### config.mk
export PLATFORM = ihp-sg13g2
export DESIGN_NAME = serial_subtractor
export DESIGN_NICKNAME = d
export VERILOG_FILES = /design/src/rtl/serial_subtractor.sv
export SDC_FILE = /design/constraint.sdc
export NUM_CORES = 1
export LEC_CHECK = 0
export CAP_MARGIN = 0
export CORE_UTILIZATION = 50
export CTS_CLUSTER_DIAMETER = 120
export DETAILED_ROUTE_END_ITERATION = 7
export DONT_BUFFER_PORTS = 1
export PLACE_DENSITY_LB_ADDON = 0.12
export SYNTH_ARGS = -nofsm -noshare
export SYNTH_HDL_FRONTEND = slang
export SYNTH_SLANG_ARGS = --single-unit
### constraint.sdc
create_clock -name clk -period 1.22 [get_ports clk]
set_clock_uncertainty 0.15 [all_clocks]
set_input_delay 0.244 -clock clk [delete_from_list [all_inputs] [get_ports clk]]
set_output_delay 0.244 -clock clk [all_outputs]
set_load 0.005 [all_outputs]
### src/rtl/serial_subtractor.sv
// -----------------------------------------------------------------------------
// serial_subtractor
// Digit-serial subtractor that computes minuend - subtrahend - borrow_in on
// WIDTH-bit operands. It processes DIGIT bits per clock, least significant
// digit first. A single borrow register carries the borrow between digits.
// A separate result register keeps the previous result visible while a new
// operation runs.
//
// Ports
//   clk            rising-edge clock
//   rst_n          asynchronous active-low reset
//   i_start        request a new operation (ignored while o_busy)
//   i_minuend      operand A, captured on the accepting edge
//   i_subtrahend   operand B, captured on the accepting edge
//   i_borrow_in    initial borrow, captured on the accepting edge
//   o_busy         operation in progress
//   o_done         one-cycle pulse, results valid from this cycle
//   o_diff         A - B - borrow_in modulo 2^WIDTH
//   o_borrow_out   final borrow (unsigned A < B + borrow_in)
//   o_overflow     two's-complement overflow of the signed subtraction
//   o_zero         o_diff == 0
// -----------------------------------------------------------------------------
module serial_subtractor #(
    parameter int unsigned WIDTH = 16,
    parameter int unsigned DIGIT = 4
) (
    input  logic             clk,
    input  logic             rst_n,
    input  logic             i_start,
    input  logic [WIDTH-1:0] i_minuend,
    input  logic [WIDTH-1:0] i_subtrahend,
    input  logic             i_borrow_in,
    output logic             o_busy,
    output logic             o_done,
    output logic [WIDTH-1:0] o_diff,
    output logic             o_borrow_out,
    output logic             o_overflow,
    output logic             o_zero
);

    localparam int unsigned ND   = WIDTH / DIGIT;
    localparam int unsigned CW   = (ND > 1) ? $clog2(ND) : 1;
    localparam logic [CW-1:0] LAST = CW'(ND - 1);

    typedef enum logic [1:0] {
        S_IDLE = 2'd0,
        S_RUN  = 2'd1,
        S_DONE = 2'd2
    } state_t;

    state_t           r_state;
    state_t           w_state_nxt;
    logic             w_busy_nxt;
    logic             w_done_nxt;
    logic             r_busy;
    logic             r_done;

    logic [CW-1:0]    r_cnt;
    logic [WIDTH-1:0] r_a;
    logic [WIDTH-1:0] r_b;
    logic [WIDTH-1:0] r_diff;
    logic             r_borrow;
    logic             r_a_msb;
    logic             r_b_msb;

    logic [WIDTH-1:0] r_res_diff;
    logic             r_res_borrow;
    logic             r_res_ov;
    logic             r_res_zero;

    logic             w_accept;
    logic             w_run;
    logic             w_last;
    logic [DIGIT-1:0] w_a_dig;
    logic [DIGIT-1:0] w_b_dig;
    logic [DIGIT-1:0] w_d_dig;
    logic             w_b_out;
    logic [WIDTH-1:0] w_a_shift;
    logic [WIDTH-1:0] w_b_shift;
    logic [WIDTH-1:0] w_diff_nxt;

    // State register
    always_ff @(posedge clk or negedge rst_n) begin
        if (!rst_n) begin
            r_state <= S_IDLE;
        end else begin
            r_state <= w_state_nxt;
        end
    end

    // Next-state logic
    always_comb begin
        w_state_nxt = r_state;
        case (r_state)
            S_IDLE:  if (i_start) w_state_nxt = S_RUN;
            S_RUN:   if (r_cnt == LAST) w_state_nxt = S_DONE;
            S_DONE:  w_state_nxt = i_start ? S_RUN : S_IDLE;
            default: w_state_nxt = S_IDLE;
        endcase
    end

    // Output decode of the upcoming state, registered below so busy/done are flops
    always_comb begin
        w_busy_nxt = 1'b0;
        w_done_nxt = 1'b0;
        case (w_state_nxt)
            S_RUN:   w_busy_nxt = 1'b1;
            S_DONE:  w_done_nxt = 1'b1;
            default: ;
        endcase
    end

    always_ff @(posedge clk or negedge rst_n) begin
        if (!rst_n) begin
            r_busy <= 1'b0;
            r_done <= 1'b0;
        end else begin
            r_busy <= w_busy_nxt;
            r_done <= w_done_nxt;
        end
    end

    assign w_run    = (r_state == S_RUN);
    assign w_accept = (r_state != S_RUN) && i_start;
    assign w_last   = w_run && (r_cnt == LAST);
    assign w_a_dig  = r_a[DIGIT-1:0];
    assign w_b_dig  = r_b[DIGIT-1:0];

    // DIGIT-bit ripple of full-subtractor cells, seeded by the borrow register
    always_comb begin
        logic bw;
        bw      = r_borrow;
        w_d_dig = '0;
        for (int i = 0; i < int'(DIGIT); i++) begin
            w_d_dig[i] = w_a_dig[i] ^ w_b_dig[i] ^ bw;
            bw         = (~w_a_dig[i] & w_b_dig[i]) | (~(w_a_dig[i] ^ w_b_dig[i]) & bw);
        end
        w_b_out = bw;
    end

    // Operands shift right one digit per step; diff digits enter from the MSB end
    if (DIGIT < WIDTH) begin : g_multi
        assign w_a_shift  = {DIGIT'(0), r_a[WIDTH-1:DIGIT]};
        assign w_b_shift  = {DIGIT'(0), r_b[WIDTH-1:DIGIT]};
        assign w_diff_nxt = {w_d_dig, r_diff[WIDTH-1:DIGIT]};
    end else begin : g_single
        assign w_a_shift  = '0;
        assign w_b_shift  = '0;
        assign w_diff_nxt = w_d_dig;
    end

    // Working datapath: load on accept, one digit per RUN edge
    always_ff @(posedge clk or negedge rst_n) begin
        if (!rst_n) begin
            r_a      <= '0;
            r_b      <= '0;
            r_diff   <= '0;
            r_borrow <= 1'b0;
            r_cnt    <= '0;
            r_a_msb  <= 1'b0;
            r_b_msb  <= 1'b0;
        end else if (w_accept) begin
            r_a      <= i_minuend;
            r_b      <= i_subtrahend;
            r_diff   <= '0;
            r_borrow <= i_borrow_in;
            r_cnt    <= '0;
            r_a_msb  <= i_minuend[WIDTH-1];
            r_b_msb  <= i_subtrahend[WIDTH-1];
        end else if (w_run) begin
            r_a      <= w_a_shift;
            r_b      <= w_b_shift;
            r_diff   <= w_diff_nxt;
            r_borrow <= w_b_out;
            r_cnt    <= r_cnt + CW'(1);
        end
    end

    // Result register: only updated on the edge that finishes the last digit
    always_ff @(posedge clk or negedge rst_n) begin
        if (!rst_n) begin
            r_res_diff   <= '0;
            r_res_borrow <= 1'b0;
            r_res_ov     <= 1'b0;
            r_res_zero   <= 1'b0;
        end else if (w_last) begin
            r_res_diff   <= w_diff_nxt;
            r_res_borrow <= w_b_out;
            r_res_ov     <= (r_a_msb ^ r_b_msb) & (w_diff_nxt[WIDTH-1] ^ r_a_msb);
            r_res_zero   <= (w_diff_nxt == '0);
        end
    end

    assign o_busy       = r_busy;
    assign o_done       = r_done;
    assign o_diff       = r_res_diff;
    assign o_borrow_out = r_res_borrow;
    assign o_overflow   = r_res_ov;
    assign o_zero       = r_res_zero;

endmodule

# ---- After elaboration in Yosys (flattened, before gate mapping)
# Cells that the tools add are included.
dict set report classes {
  n_reduce_logical 5
  n_eq_ne 6
  add_sub_neg 1
  bitwise 31
  muxes 16
}
# cell n
set op_table {}
lappend op_table {{$mux W16} 6}
lappend op_table {{$logic_not A16 Y1} 1}
lappend op_table {{$xor A1 B1 Y1} 10}
lappend op_table {{$and A1 B1 Y1} 9}
lappend op_table {{$mux W2} 4}
lappend op_table {{$not A1 Y1} 8}
lappend op_table {{$eq A2 B2 Y1 const B} 3}
lappend op_table {{$pmux W2 S3} 1}
lappend op_table {{$mux W1} 5}
lappend op_table {{$eq A2 B1 Y1 const B} 2}
lappend op_table {{$or A1 B1 Y1} 4}
lappend op_table {{$add A2 B1 Y2 const B} 1}
lappend op_table {{$logic_and A1 B1 Y1} 2}
lappend op_table {{$logic_not A2 Y1} 1}
lappend op_table {{$ne A2 B1 Y1 const B} 1}
lappend op_table {{$reduce_bool A2 Y1} 1}
dict set report totals {
  regBits 76
  inputBits 36
  word_cells 73
  out_inout_bits 21
}

# ---- Logic depth before layout (Yosys ltp)
# Gate-level depths: netlist (run 1).
dict set report logic_depth {
  depth_word 12
  mapped_depth 7
  ltp_nobuf 6
}

# ---- Worst setup path before layout (run 1)
# No wires, ideal clock.
dict set report synth_timing {
  path_kind {register -> register}
  start {register r_b[0]}
  end {register r_res_ov, in the netlist o_overflow}
  path_stages_with_launch 7
  arrival_time_ns 1.084
  path_slack_ns -0.134
  period_less_slack_ns 1.354
  required_ns 0.950
  path_buffers 0
  setup_ns 0.120
  cell_sequence {dfrbpq_1 nor2_2 nor4_2 mux2_1 or4_1 or4_1 nand3_1}
}
dict set report synth_via {
  elab_chain_len 11
  elab_cells_between_ends 12
  cone_classes {bitwise (12)}
}
# element line
set synth_rtl {}
lappend synth_rtl {{start, declared} 60} ;# logic [WIDTH-1:0] r_b;
lappend synth_rtl {{start signal, assigned} 164} ;# r_b <= i_subtrahend;
lappend synth_rtl {{start signal, assigned} 172} ;# r_b <= w_b_shift;
lappend synth_rtl {{$xor A1 B1 Y1} 136} ;# bw = (~w_a_dig[i] & w_b_dig[i]) | (~(w_a_dig[i] ^ w_b_dig[i]) & bw);
lappend synth_rtl {{$not A1 Y1} 136}
lappend synth_rtl {{$and A1 B1 Y1} 136}
lappend synth_rtl {{$or A1 B1 Y1 (*)} 136}
lappend synth_rtl {{$and A1 B1 Y1 (*)} 136}
lappend synth_rtl {{$or A1 B1 Y1 (*)} 136}
lappend synth_rtl {{$and A1 B1 Y1 (*)} 136}
lappend synth_rtl {{$or A1 B1 Y1 (*)} 136}
lappend synth_rtl {{$xor A1 B1 Y1 (*)} 135} ;# w_d_dig[i] = w_a_dig[i] ^ w_b_dig[i] ^ bw;
lappend synth_rtl {{$xor A1 B1 Y1 (*)} 189} ;# r_res_ov <= (r_a_msb ^ r_b_msb) & (w_diff_nxt[WIDTH-1] ^ r_a_msb);
lappend synth_rtl {{$and A1 B1 Y1 (*)} 189}
lappend synth_rtl {{end signal, assigned} 189}
lappend synth_rtl {{end, declared} 68} ;# logic r_res_ov;
# Mark *: on every way between the ends. The rest lies on a longest branch, timed or not.
# A chain may end at the register's enable or synchronous reset.

# ---- Final worst setup path (run 1)
dict set report layout_timing {
  start {register r_a[1]}
  end {register r_res_ov, in the netlist o_overflow}
}
dict set report layout_via {
  elab_chain_len 9
  elab_cells_between_ends 11
  cone_classes {bitwise (11)}
}
# element line
set layout_rtl {}
lappend layout_rtl {{start, declared} 59} ;# logic [WIDTH-1:0] r_a;
lappend layout_rtl {{start signal, assigned} 163} ;# r_a <= i_minuend;
lappend layout_rtl {{start signal, assigned} 171} ;# r_a <= w_a_shift;
lappend layout_rtl {{$xor A1 B1 Y1} 136}
lappend layout_rtl {{$not A1 Y1} 136}
lappend layout_rtl {{$and A1 B1 Y1} 136}
lappend layout_rtl {{$or A1 B1 Y1 (*)} 136}
lappend layout_rtl {{$and A1 B1 Y1 (*)} 136}
lappend layout_rtl {{$or A1 B1 Y1 (*)} 136}
lappend layout_rtl {{$xor A1 B1 Y1 (*)} 135}
lappend layout_rtl {{$xor A1 B1 Y1 (*)} 189}
lappend layout_rtl {{$and A1 B1 Y1 (*)} 189}
# Marked as above.

==> metrics.txt, run 1 <==
run status=finished, violations left; failing checks=negative hold slack, max-fanout violations, negative setup slack; critical path, cell by cell=nor2b_2 > nor4_2 > mux2_1 > or4_1 > or4_1 > nand3_1; placed cell areas=6093 µm²; CTS root buf=buf_4; Core Box Area=11480 µm²; total power=8.894 mW; DR DRC count=0; utilization after layout=0.6681; dominant synthesized flop cell=dfrbpq_1; P&R area growth vs syn=29.65%; GRT Total Usage=0.07550; final global-route overflow total=0; final WL=10990 µm; post-synth cell types=28; Final Hold Vio Count=71; share of layout cells above drive strength 1=0.09756; Final HPWL DP=6777 µm; Multi-input gate area=2330 µm²; CP max-delay cell=or4_1; total CTS buffers=17; DR pass1 iterations=4; drt wl/cell=24.36 µm; CTS sink cnt=70; final setup vio count=4; Reg2Reg Capture Point=o_overflow; PortBufs=0; Layout Cells excl Fill=451; design area=7671 µm²; # rows=28; # diodes=0; vias in the first global route=2647; H-tree depth=4; CTS Hold Bufs=64; Top Ports=57; cell area power density=1159 nW/µm²; worst setup margin=-108.9 ps; R2R setup slack=-110 ps; Worst slew margin=0.9038; die boundary width=143.8 µm; DIE AREA=20670 µm²; CP top delay family=simple AND/OR/NAND/NOR gates; Avg Vias per Cell=5.723; DRT antenna net count=0; Req. time, crit path=1280 ps; nets=479; Worst Hold Class=input port to asynchronous set/reset pin; Final min period=1329 ps; placed cell count=353; RSZ-0062 raised after global routing=true; fillers=528; cells after synthesis=329; Seq/Total Area, Yosys=0.5796; measured slew at the worst slew-check pin=241.3 ps; fin crit share=1.089; Fmax=0.7525 GHz; Worst IR Drop VDD=16.07 mV; Max Buffers Root-to-Sink=2; FF+latch count, synth=70; Tap Count=0; leak pwr=302.5 nW; syn avg cell area=17.98 µm²; CTS clk-pin slew, worst paths=30 ps; worst skew pair latency=330 ps; Worst setup SP type=register; Crit Path Class=register to register; CTS tree=built; die height=143.8 µm; Detailed Route Iter0 Violations=211; vias=2581; cells on worst reg2reg path=6; max_cap viols=0; first-pass GRT wire length=17340 µm; Synth Net Count=365; maximum fanout along the worst path=3; area occupied by registers=3435 µm²; CP Capture Type=register; Final Max Slew Viols=0; CP peak stage delay=210 ps; initial antenna violation count=0; Fin Hold WS=-133.5 ps; most used cell, CP=or4_1; largest net degree at the start of global routing=71; r2r startpoint=r_a[1]; Netlist Area Pre-Place=5917 µm²; initial core utilization=0.5153; WP buf/inv=0; max-fanout violation count=1; WP data arrival=1390 ps; placer congestion estimate=0.4885; Synthesis Warnings=1
-- report_power, final --
part,switching (mW),internal [mW]
registers,0.378,4.40
logic,1.14,1.34
clock network,0.625,1.01
total,2.14,6.75
-- flip-flops by register name, indices dropped and copies added (netlist names), 2 cells and up --
register,count
o_diff,16
r_a,16
r_b,16
r_cnt,2
r_diff,12
-- layer usage --
| layer | up-vias | routed length, µm | share of wire | GRT usage |
|---|---|---|---|---|
| Metal3 | 25 | 4300 | 0.39 | 0.1043 |
| Metal2 | 1146 | 6574 | 0.60 | 0.2101 |
| Metal1 | 1410 | - | - | - |
| Metal4 | 0 | 110 | 0.010 | 0 |
| Metal5 | - | 0 | 0 | 0 |
-- cell usage in the layout (no fill, tap or decap), drive strengths merged, types with 3 or more instances in the layout --
| cell type | Yosys | routed |
|---|---|---|
| a21oi | 35 | 35 |
| buf | 21 | 70 |
| dfrbpq | 70 | 70 |
| dlygate4sd3 | 0 | 63 |
| inv | 3 | 13 |
| mux2 | 18 | 18 |
| nand2 | 50 | 50 |
| nand2b | 23 | 23 |
| nand3b | 4 | 4 |
| nor2 | 5 | 5 |
| nor2b | 29 | 29 |
| nor4 | 4 | 4 |
| o21ai | 46 | 46 |
| xnor2 | 3 | 3 |
-- stage by stage --
stage               setup WS, ps  TNS (ps)
finish                    -108.9    -359.3
global route              -177.8    -891.3
CTS                       -100.7    -819.6
detailed placement        -106.0    -416.1
global placement          -76.27    -251.9
floorplan                 -130.7    -194.4
-- cell families after synthesis --
kind of cell | Yosys count | synth area share
buffers and inverters | 24 | 0.02883
xor gates and xnor gates | 5 | 0.01227
muxes | 18 | 0.05550
AOI/OAI and AO/OA | 84 | 0.1309
DFF | 70 | 0.5796
and+or+nand+nor | 128 | 0.1929
-- final cells by class --
class / instances / share of cell area
Sequential cell: 70 / 0.4477
Clock buffer: 17 / 0.05109
Timing Repair Buffer: 116 / 0.1883
Clock inverter: 10 / 0.007096
Inverter: 3 / 0.002129
Multi-Input combinational cell: 235 / 0.3037
-- worst reg2reg max path, delay by kind of cell (launching register included) --
| kind | cells | stage delay (ps) |
|---|---|---|
| mux | 1 | 200 |
| flops | 1 | 170 |
| simple gates | 5 | 690 |
-- repair_timing --
| action | CTS | global route |
|---|---|---|
| endpoints found under the hold margin | 119 | 70 |
| setup buffers | 2 | 2 |
| resized for setup | 7 | 12 |
| pin swaps | 0 | 6 |
| setup endpoints to repair | 20 | 46 |
-- worst max-delay path by stage --
stage                     startpoint    endpoint  cells past startpoint
after floorplan               r_a[1]  o_overflow                      6
after global placement        r_a[0]  o_overflow                      6
after detailed placement      r_a[0]  o_overflow                      6
after CTS                     r_a[1]  o_overflow                      8
after global routing          r_a[1]  o_overflow                      6
final                         r_a[1]  o_overflow                      6
-- synthesized netlist by cell type (3+ instances only) --
library cell   n  area share
a21oi_1       35       0.054
buf_1         20       0.025
dfrbpq_1      70        0.58
inv_1          3      0.0028
mux2_1        17       0.052
nand2_1       50       0.061
nand2b_1      23       0.035
nand3b_1       4      0.0086
nor2_1         4      0.0049
nor2b_1       25       0.038
nor2b_2        4      0.0086
nor4_1         3      0.0055
o21ai_1       46       0.071
xnor2_1        3      0.0074
Note: power is estimated with default switching activity, not from simulation.
==> run 2: changes to the inputs <==
Settings changed: HOLD_SLACK_MARGIN set to 0.08, PLACE_DENSITY set to 0.68, PLACE_DENSITY_LB_ADDON 0.12 to unset.
Clock period 1.22 ns to 1.3 ns, I/O delays scaled along.
==> run 2 against run 1 <==
The run still ends with negative hold slack, max-fanout violations, negative setup slack unresolved. Critical path type unchanged. Routed wire length up 2.8%. Sequential share of layout area is 0.41 points higher. Cell count decreased by 1.8%. Worst setup slack gained 57 ps. Largest cell class unchanged. Fmax down 1.7%. Combinational power shrank 10%. Flip-flop and latch count did not move. Total power down 7.1%. Sequential power fell by 6.1%. Via count increased by 0.89%.
==> metrics.txt, run 2 (synthesis gave the netlist of run 1 again) <==
cell area power density=1087 nW/µm² (-6.3%); Top Ports=57 (unchanged); initial core utilization=0.5153 (unchanged); Detailed Route Iter0 Violations=147 (-30%); DR DRC count=0 (unchanged); TNS Setup=-108.9 ps (+250.4 ps); Final HPWL DP=6720 µm (-0.85%); most common cell after layout, fill and taps aside=dfrbpq_1; nets=471 (-1.7%); largest net degree at the start of global routing=71 (unchanged); GR Metal2 Demand/Resource=0.2158 (+0.005655); final global-route overflow total=0 (unchanged); Layout Cells excl Fill=443 (-1.8%); total CTS buffers=17 (unchanged); most frequent cells in the layout=dfrbpq_1, dlygate4sd3_1, nand2_1, o21ai_1, buf_1; Worst slew margin=0.9115 (+0.007772); DRT antenna net count=0 (unchanged); placed cell count=342 (-3.1%); measured slew at the worst slew-check pin=221.8 ps (-19.49 ps); RSZ-0062 raised after global routing=true; fin crit share=1.040 (-0.04912); initial antenna violation count=0 (unchanged); Avg Vias per Cell=5.878 (+2.7%); Psw=2.009 mW (-6.1%); Worst setup SP type=register; Fin Hold WS=-121.5 ps (+12.00 ps); Final Max Slew Viols=0 (unchanged); CTS tree=built; area occupied by registers=3435 µm² (unchanged); Reg power frac=0.544 (+0.007); final setup vio count=4 (unchanged); Metal4 Resource Use GR=0 (unchanged); Max Buffers Root-to-Sink=2 (unchanged); H-tree depth=4 (unchanged); vias=2604 (+0.89%); die height=143.8 µm (unchanged); Worst Hold Class=input port to asynchronous set/reset pin; max_cap viols=0 (unchanged); Final Hold Vio Count=70 (-1.4%); vias in the first global route=2719 (+2.7%); CP Capture Type=register; Core Box Area=11480 µm² (unchanged); # diodes=0 (unchanged); first-pass GRT wire length=17940 µm (+3.4%); failing checks=negative hold slack, max-fanout violations, negative setup slack; Req. time, crit path=1360 ps (+80 ps); final WL=11300 µm (+2.8%); leak pwr=302.0 nW (-0.18%); maximum fanout along the worst path=4 (+1); run status=finished, violations left; Int Power=6.251 mW (-7.4%); share of layout cells above drive strength 1=0.06998 (-0.02758); DIE AREA=20670 µm² (unchanged); Final min period=1352 ps (+23.29 ps); worst setup margin=-52.16 ps (+56.71 ps); clock power share=0.188 (+0.004); busiest grt layer=Metal2; fillers=537 (+1.7%); WP data arrival=1410 ps (+20 ps); Combinational Power Share=0.269 (-0.010); R2R setup slack=-50 ps (+60 ps); switching part of the total=0.2432 (+0.002494); CTS sink cnt=70 (unchanged); die boundary width=143.8 µm (unchanged); Metal3 usage in global routing=0.1108 (+0.006465); max-fanout violation count=1 (unchanged); CTS clk-pin slew, worst paths=30 ps (about the same); worst skew pair latency=330 ps (about the same); Worst IR Drop VDD=9.325 mV (-42%); Multi-input gate area=2317 µm² (-0.55%); P&R area growth vs syn=28.49%; GRT Total Usage=0.07857 (+0.003067); CTS Hold Bufs=66 (+3.1%); PortBufs=0 (unchanged); placer congestion estimate=0.5078 (+4.0%); CTS root buf=buf_4; Tap Count=0 (unchanged); # rows=28 (unchanged); drt wl/cell=25.50 µm (+4.7%); Fmax=0.7396 GHz (-1.7%); DR pass1 iterations=4 (unchanged); Crit Path Class=register to register
==> run 2: worst paths after layout <==
path                       startpoint  cells past startpoint    endpoint
max                            r_a[0]                      6  o_overflow
min                             rst_n                      0     r_a[14]
max reg2reg                    r_a[0]                      6  o_overflow
min reg2reg                    r_a[6]                      2      r_a[2]
max in group asynchronous       rst_n                      0  o_diff[13]
min in group clk               r_a[6]                      2      r_a[2]
==> run 2: worst max-delay path, stage by stage (launching register included) <==
cell and delay, ps:
dfrbpq_2 190, nor2b_2 90, nor4_2 170, mux2_1 200, or4_1 220, or4_1 170
nand3_1 40
==> run 2: repair_timing <==
action                     CTS  global route
hold endpoints to repair   120            70
pin swaps                    1             1
setup endpoints to repair    4            13
setup buffers                2             2
gates resized for setup      2             5
==> run 2: through the flow <==
step	hold WS [ps]	worst slack, ps	cell area, µm²	power (mW)	util
floorplan	110.5	-54.34	5917	5.852	-
global placement	117.3	6.394	6011	6.355	0.5235
detailed placement	121.4	-57.53	6011	6.427	0.5235
CTS	-106.6	-52.92	7553	8.265	0.6579
global route	-140.1	-102.9	7602	8.712	0.6621
finish	-121.5	-52.16	7602	8.261	0.6621
==> run 2: area by class of cell <==
class                   instances  area share
clock buffers                  17     0.05155
multi-input cells             235      0.3048
clock inverters                10    0.007160
inverters                       3    0.002148
repair buffers                108      0.1826
flip-flops and latches         70      0.4518
==> run 2: power groups by stage <==
| stage | sequential [mW] | combinational [mW] | clock, mW |
|---|---|---|---|
| 2_1_floorplan | 4.42 | 1.44 | 0 |
| 3_3_place_gp | 4.50 | 1.85 | 0 |
| 3_5_place_dp | 4.53 | 1.90 | 0 |
| 4_1_cts | 4.50 | 2.18 | 1.58 |
| 5_1_grt | 4.58 | 2.48 | 1.66 |
| 6_report | 4.49 | 2.22 | 1.55 |
==> run 2: per-layer routing <==
layer | wire length, µm | up-vias
Metal1 | - | 1398
Metal2 | 6292 | 1140
Metal3 | 4547 | 66
Metal4 | 458 | 0
Metal5 | 0 | -
==> run 3: changes to the inputs <==
==> constraint.sdc (replaced) <==
create_clock -name clk -period 1.3 [get_ports clk]
set_clock_uncertainty 0.15 [all_clocks]
set_input_delay 0.13 -clock clk [delete_from_list [all_inputs] [get_ports clk]]
set_output_delay 0.13 -clock clk [all_outputs]
set_load 0.005 [all_outputs]
==> run 3 against run 2 <==
The run still ends with negative hold slack, max-fanout violations, negative setup slack unresolved. Clock-buffer cell count stayed put. Clock power is essentially flat. Register-to-register slack about the same. Flip-flop and latch count unchanged. Global-route usage decreased by 0.13 points. Via count shrank 1.6%. Sequential power about the same. Critical path type unchanged. Critical endpoint unchanged. Largest power group unchanged.
==> metrics.txt, run 3 (synthesis gave the netlist of run 1 again) <==
Worst setup SP type=register; cells on worst reg2reg path=6 (unchanged); Final min period=1347 ps (-5.650 ps); share of layout cells above drive strength 1=0.06849 (-0.001484); Layout Cells excl Fill=438 (-1.1%); Worst slew margin=0.9106 (-0.0009730); critical path, cell by cell=nor2b_2 > nor4_2 > mux2_1 > or4_1 > or4_1 > nand3_1; Top Ports=57 (unchanged); # diodes=0 (unchanged); final WL=11190 µm (-0.98%); placer congestion estimate=0.5078 (unchanged); WP data arrival=1410 ps (about the same); worst setup margin=-46.51 ps (+5.650 ps); failing checks=negative hold slack, max-fanout violations, negative setup slack; maximum fanout along the worst path=4 (unchanged); CTS clk-pin slew, worst paths=30 ps (about the same); measured slew at the worst slew-check pin=224.3 ps (+2.440 ps); Max Buffers Root-to-Sink=2 (unchanged); P&R area growth vs syn=26.95%; cell area power density=1095 nW/µm² (+0.73%); largest net degree at the start of global routing=71 (unchanged); placed cell count=342 (unchanged); Req. time, crit path=1360 ps (about the same); fin crit share=1.036 (-0.004346); H-tree depth=4 (unchanged); Placement Setup Slack=-57.53 ps (unchanged); utilization after layout=0.6542 (-0.007902); Core Box Area=11480 µm² (unchanged); final global-route overflow total=0 (unchanged); Critical Path Stages=6 (unchanged); die boundary width=143.8 µm (unchanged); vias in the first global route=2685 (-1.3%); CP peak stage delay=220 ps (about the same); WP buf/inv=0 (unchanged); Worst Hold Class=input port to asynchronous set/reset pin; nets=466 (-1.1%); Fin Hold WS=-250.5 ps (-129.0 ps); Final HPWL DP=6720 µm (unchanged); CTS Hold Bufs=60 (-9.1%); Final Hold Vio Count=70 (unchanged); CP max-delay cell=or4_1; # rows=28 (unchanged); worst skew pair latency=330 ps (about the same); most frequent cells in the layout=dfrbpq_1, dlygate4sd3_1, nand2_1, o21ai_1, buf_1; DIE AREA=20670 µm² (unchanged); CTS tree=built; Fmax=0.7427 GHz (+0.42%); Avg Vias per Cell=5.852 (-0.45%); DRT antenna net count=0 (unchanged); DR pass1 iterations=4 (unchanged); leak pwr=305.4 nW (+1.1%); most common cell after layout, fill and taps aside=dfrbpq_1; die height=143.8 µm (unchanged); CP top delay family=simple AND/OR/NAND/NOR gates; total CTS buffers=17 (unchanged); Detailed Route Iter0 Violations=159 (+8.2%); initial antenna violation count=0 (unchanged); most used cell, CP=or4_1; initial core utilization=0.5153 (unchanged); drt wl/cell=25.54 µm (+0.15%); Tap Count=0 (unchanged); first-pass GRT wire length=17640 µm (-1.6%); Worst IR Drop VDD=9.307 mV (-0.20%); RSZ-0062 raised after global routing=true; Final Max Slew Viols=0 (unchanged); Crit Path Class=register to register; PortBufs=0 (unchanged); max-fanout violation count=1 (unchanged); GRT Total Usage=0.07728 (-0.001286); max_cap viols=0 (unchanged); DR DRC count=0 (unchanged); CTS sink cnt=70 (unchanged); total power=8.222 mW (-0.47%); vias=2563 (-1.6%); CP Capture Type=register; run status=finished, violations left; CTS root buf=buf_4; final setup vio count=4 (unchanged)
-- run 3: changes by cell type in the layout (fill, tap and decap cells not counted), sizes merged --
cell / delta
dlygate4sd2: -1
buf: +1
dlygate4sd3: -5
-- run 3: metrics by stage --
step	hold WS [ps]	setup TNS, ps	cell area (µm²)
2_1_floorplan	77.01	-54.34	5917
3_3_place_gp	94.50	0	6011
3_5_place_dp	98.92	-155.9	6011
4_1_cts	-236.6	-116.3	7455
5_1_grt	-270.1	-449.2	7512
6_report	-250.5	-89.29	7512
-- run 3: final cells by class --
type                            count  area, µm²
Multi-Input combinational cell    235       2317
Clock inverter                     10      54.43
Sequential cell                    70       3435
Fill cell                         544       3970
Inverter                            3      16.33
Timing Repair Buffer              103       1297
Clock buffer                       17      391.9
-- run 3: worst paths after layout --
check	slack, ps	endpoint	start
hold reg to reg	130	r_a[2]	r_a[6]
setup reg to reg	-50	o_overflow	r_a[0]
max in group asynchronous	1180	o_diff[10]	rst_n
hold / removal	-250	r_a[14]	rst_n
min in group clk	130	r_a[2]	r_a[6]
setup / recovery	-50	o_overflow	r_a[0]
-- run 3: per-layer routing --
layer   vias to the layer above  track usage  routed length [µm]
Metal5                        -            0                   0
Metal4                        0            0                 308
Metal3                       53       0.1087                4499
Metal2                     1120       0.2126                6379
Metal1                     1390            -                   -
-- run 3: report_power, final --
part           switching (mW)  total, mW  internal, mW
clock                   0.604       1.55         0.949
sequential              0.363       4.49          4.13
combinational            1.04       2.18          1.14
-- run 3: repair_timing --
action	4_1_cts	5_1_grt
hold endpoints to repair	120	70
pin swaps	1	1
endpoints found under the setup margin	4	9
resized for setup	2	3
setup buffers	2	2
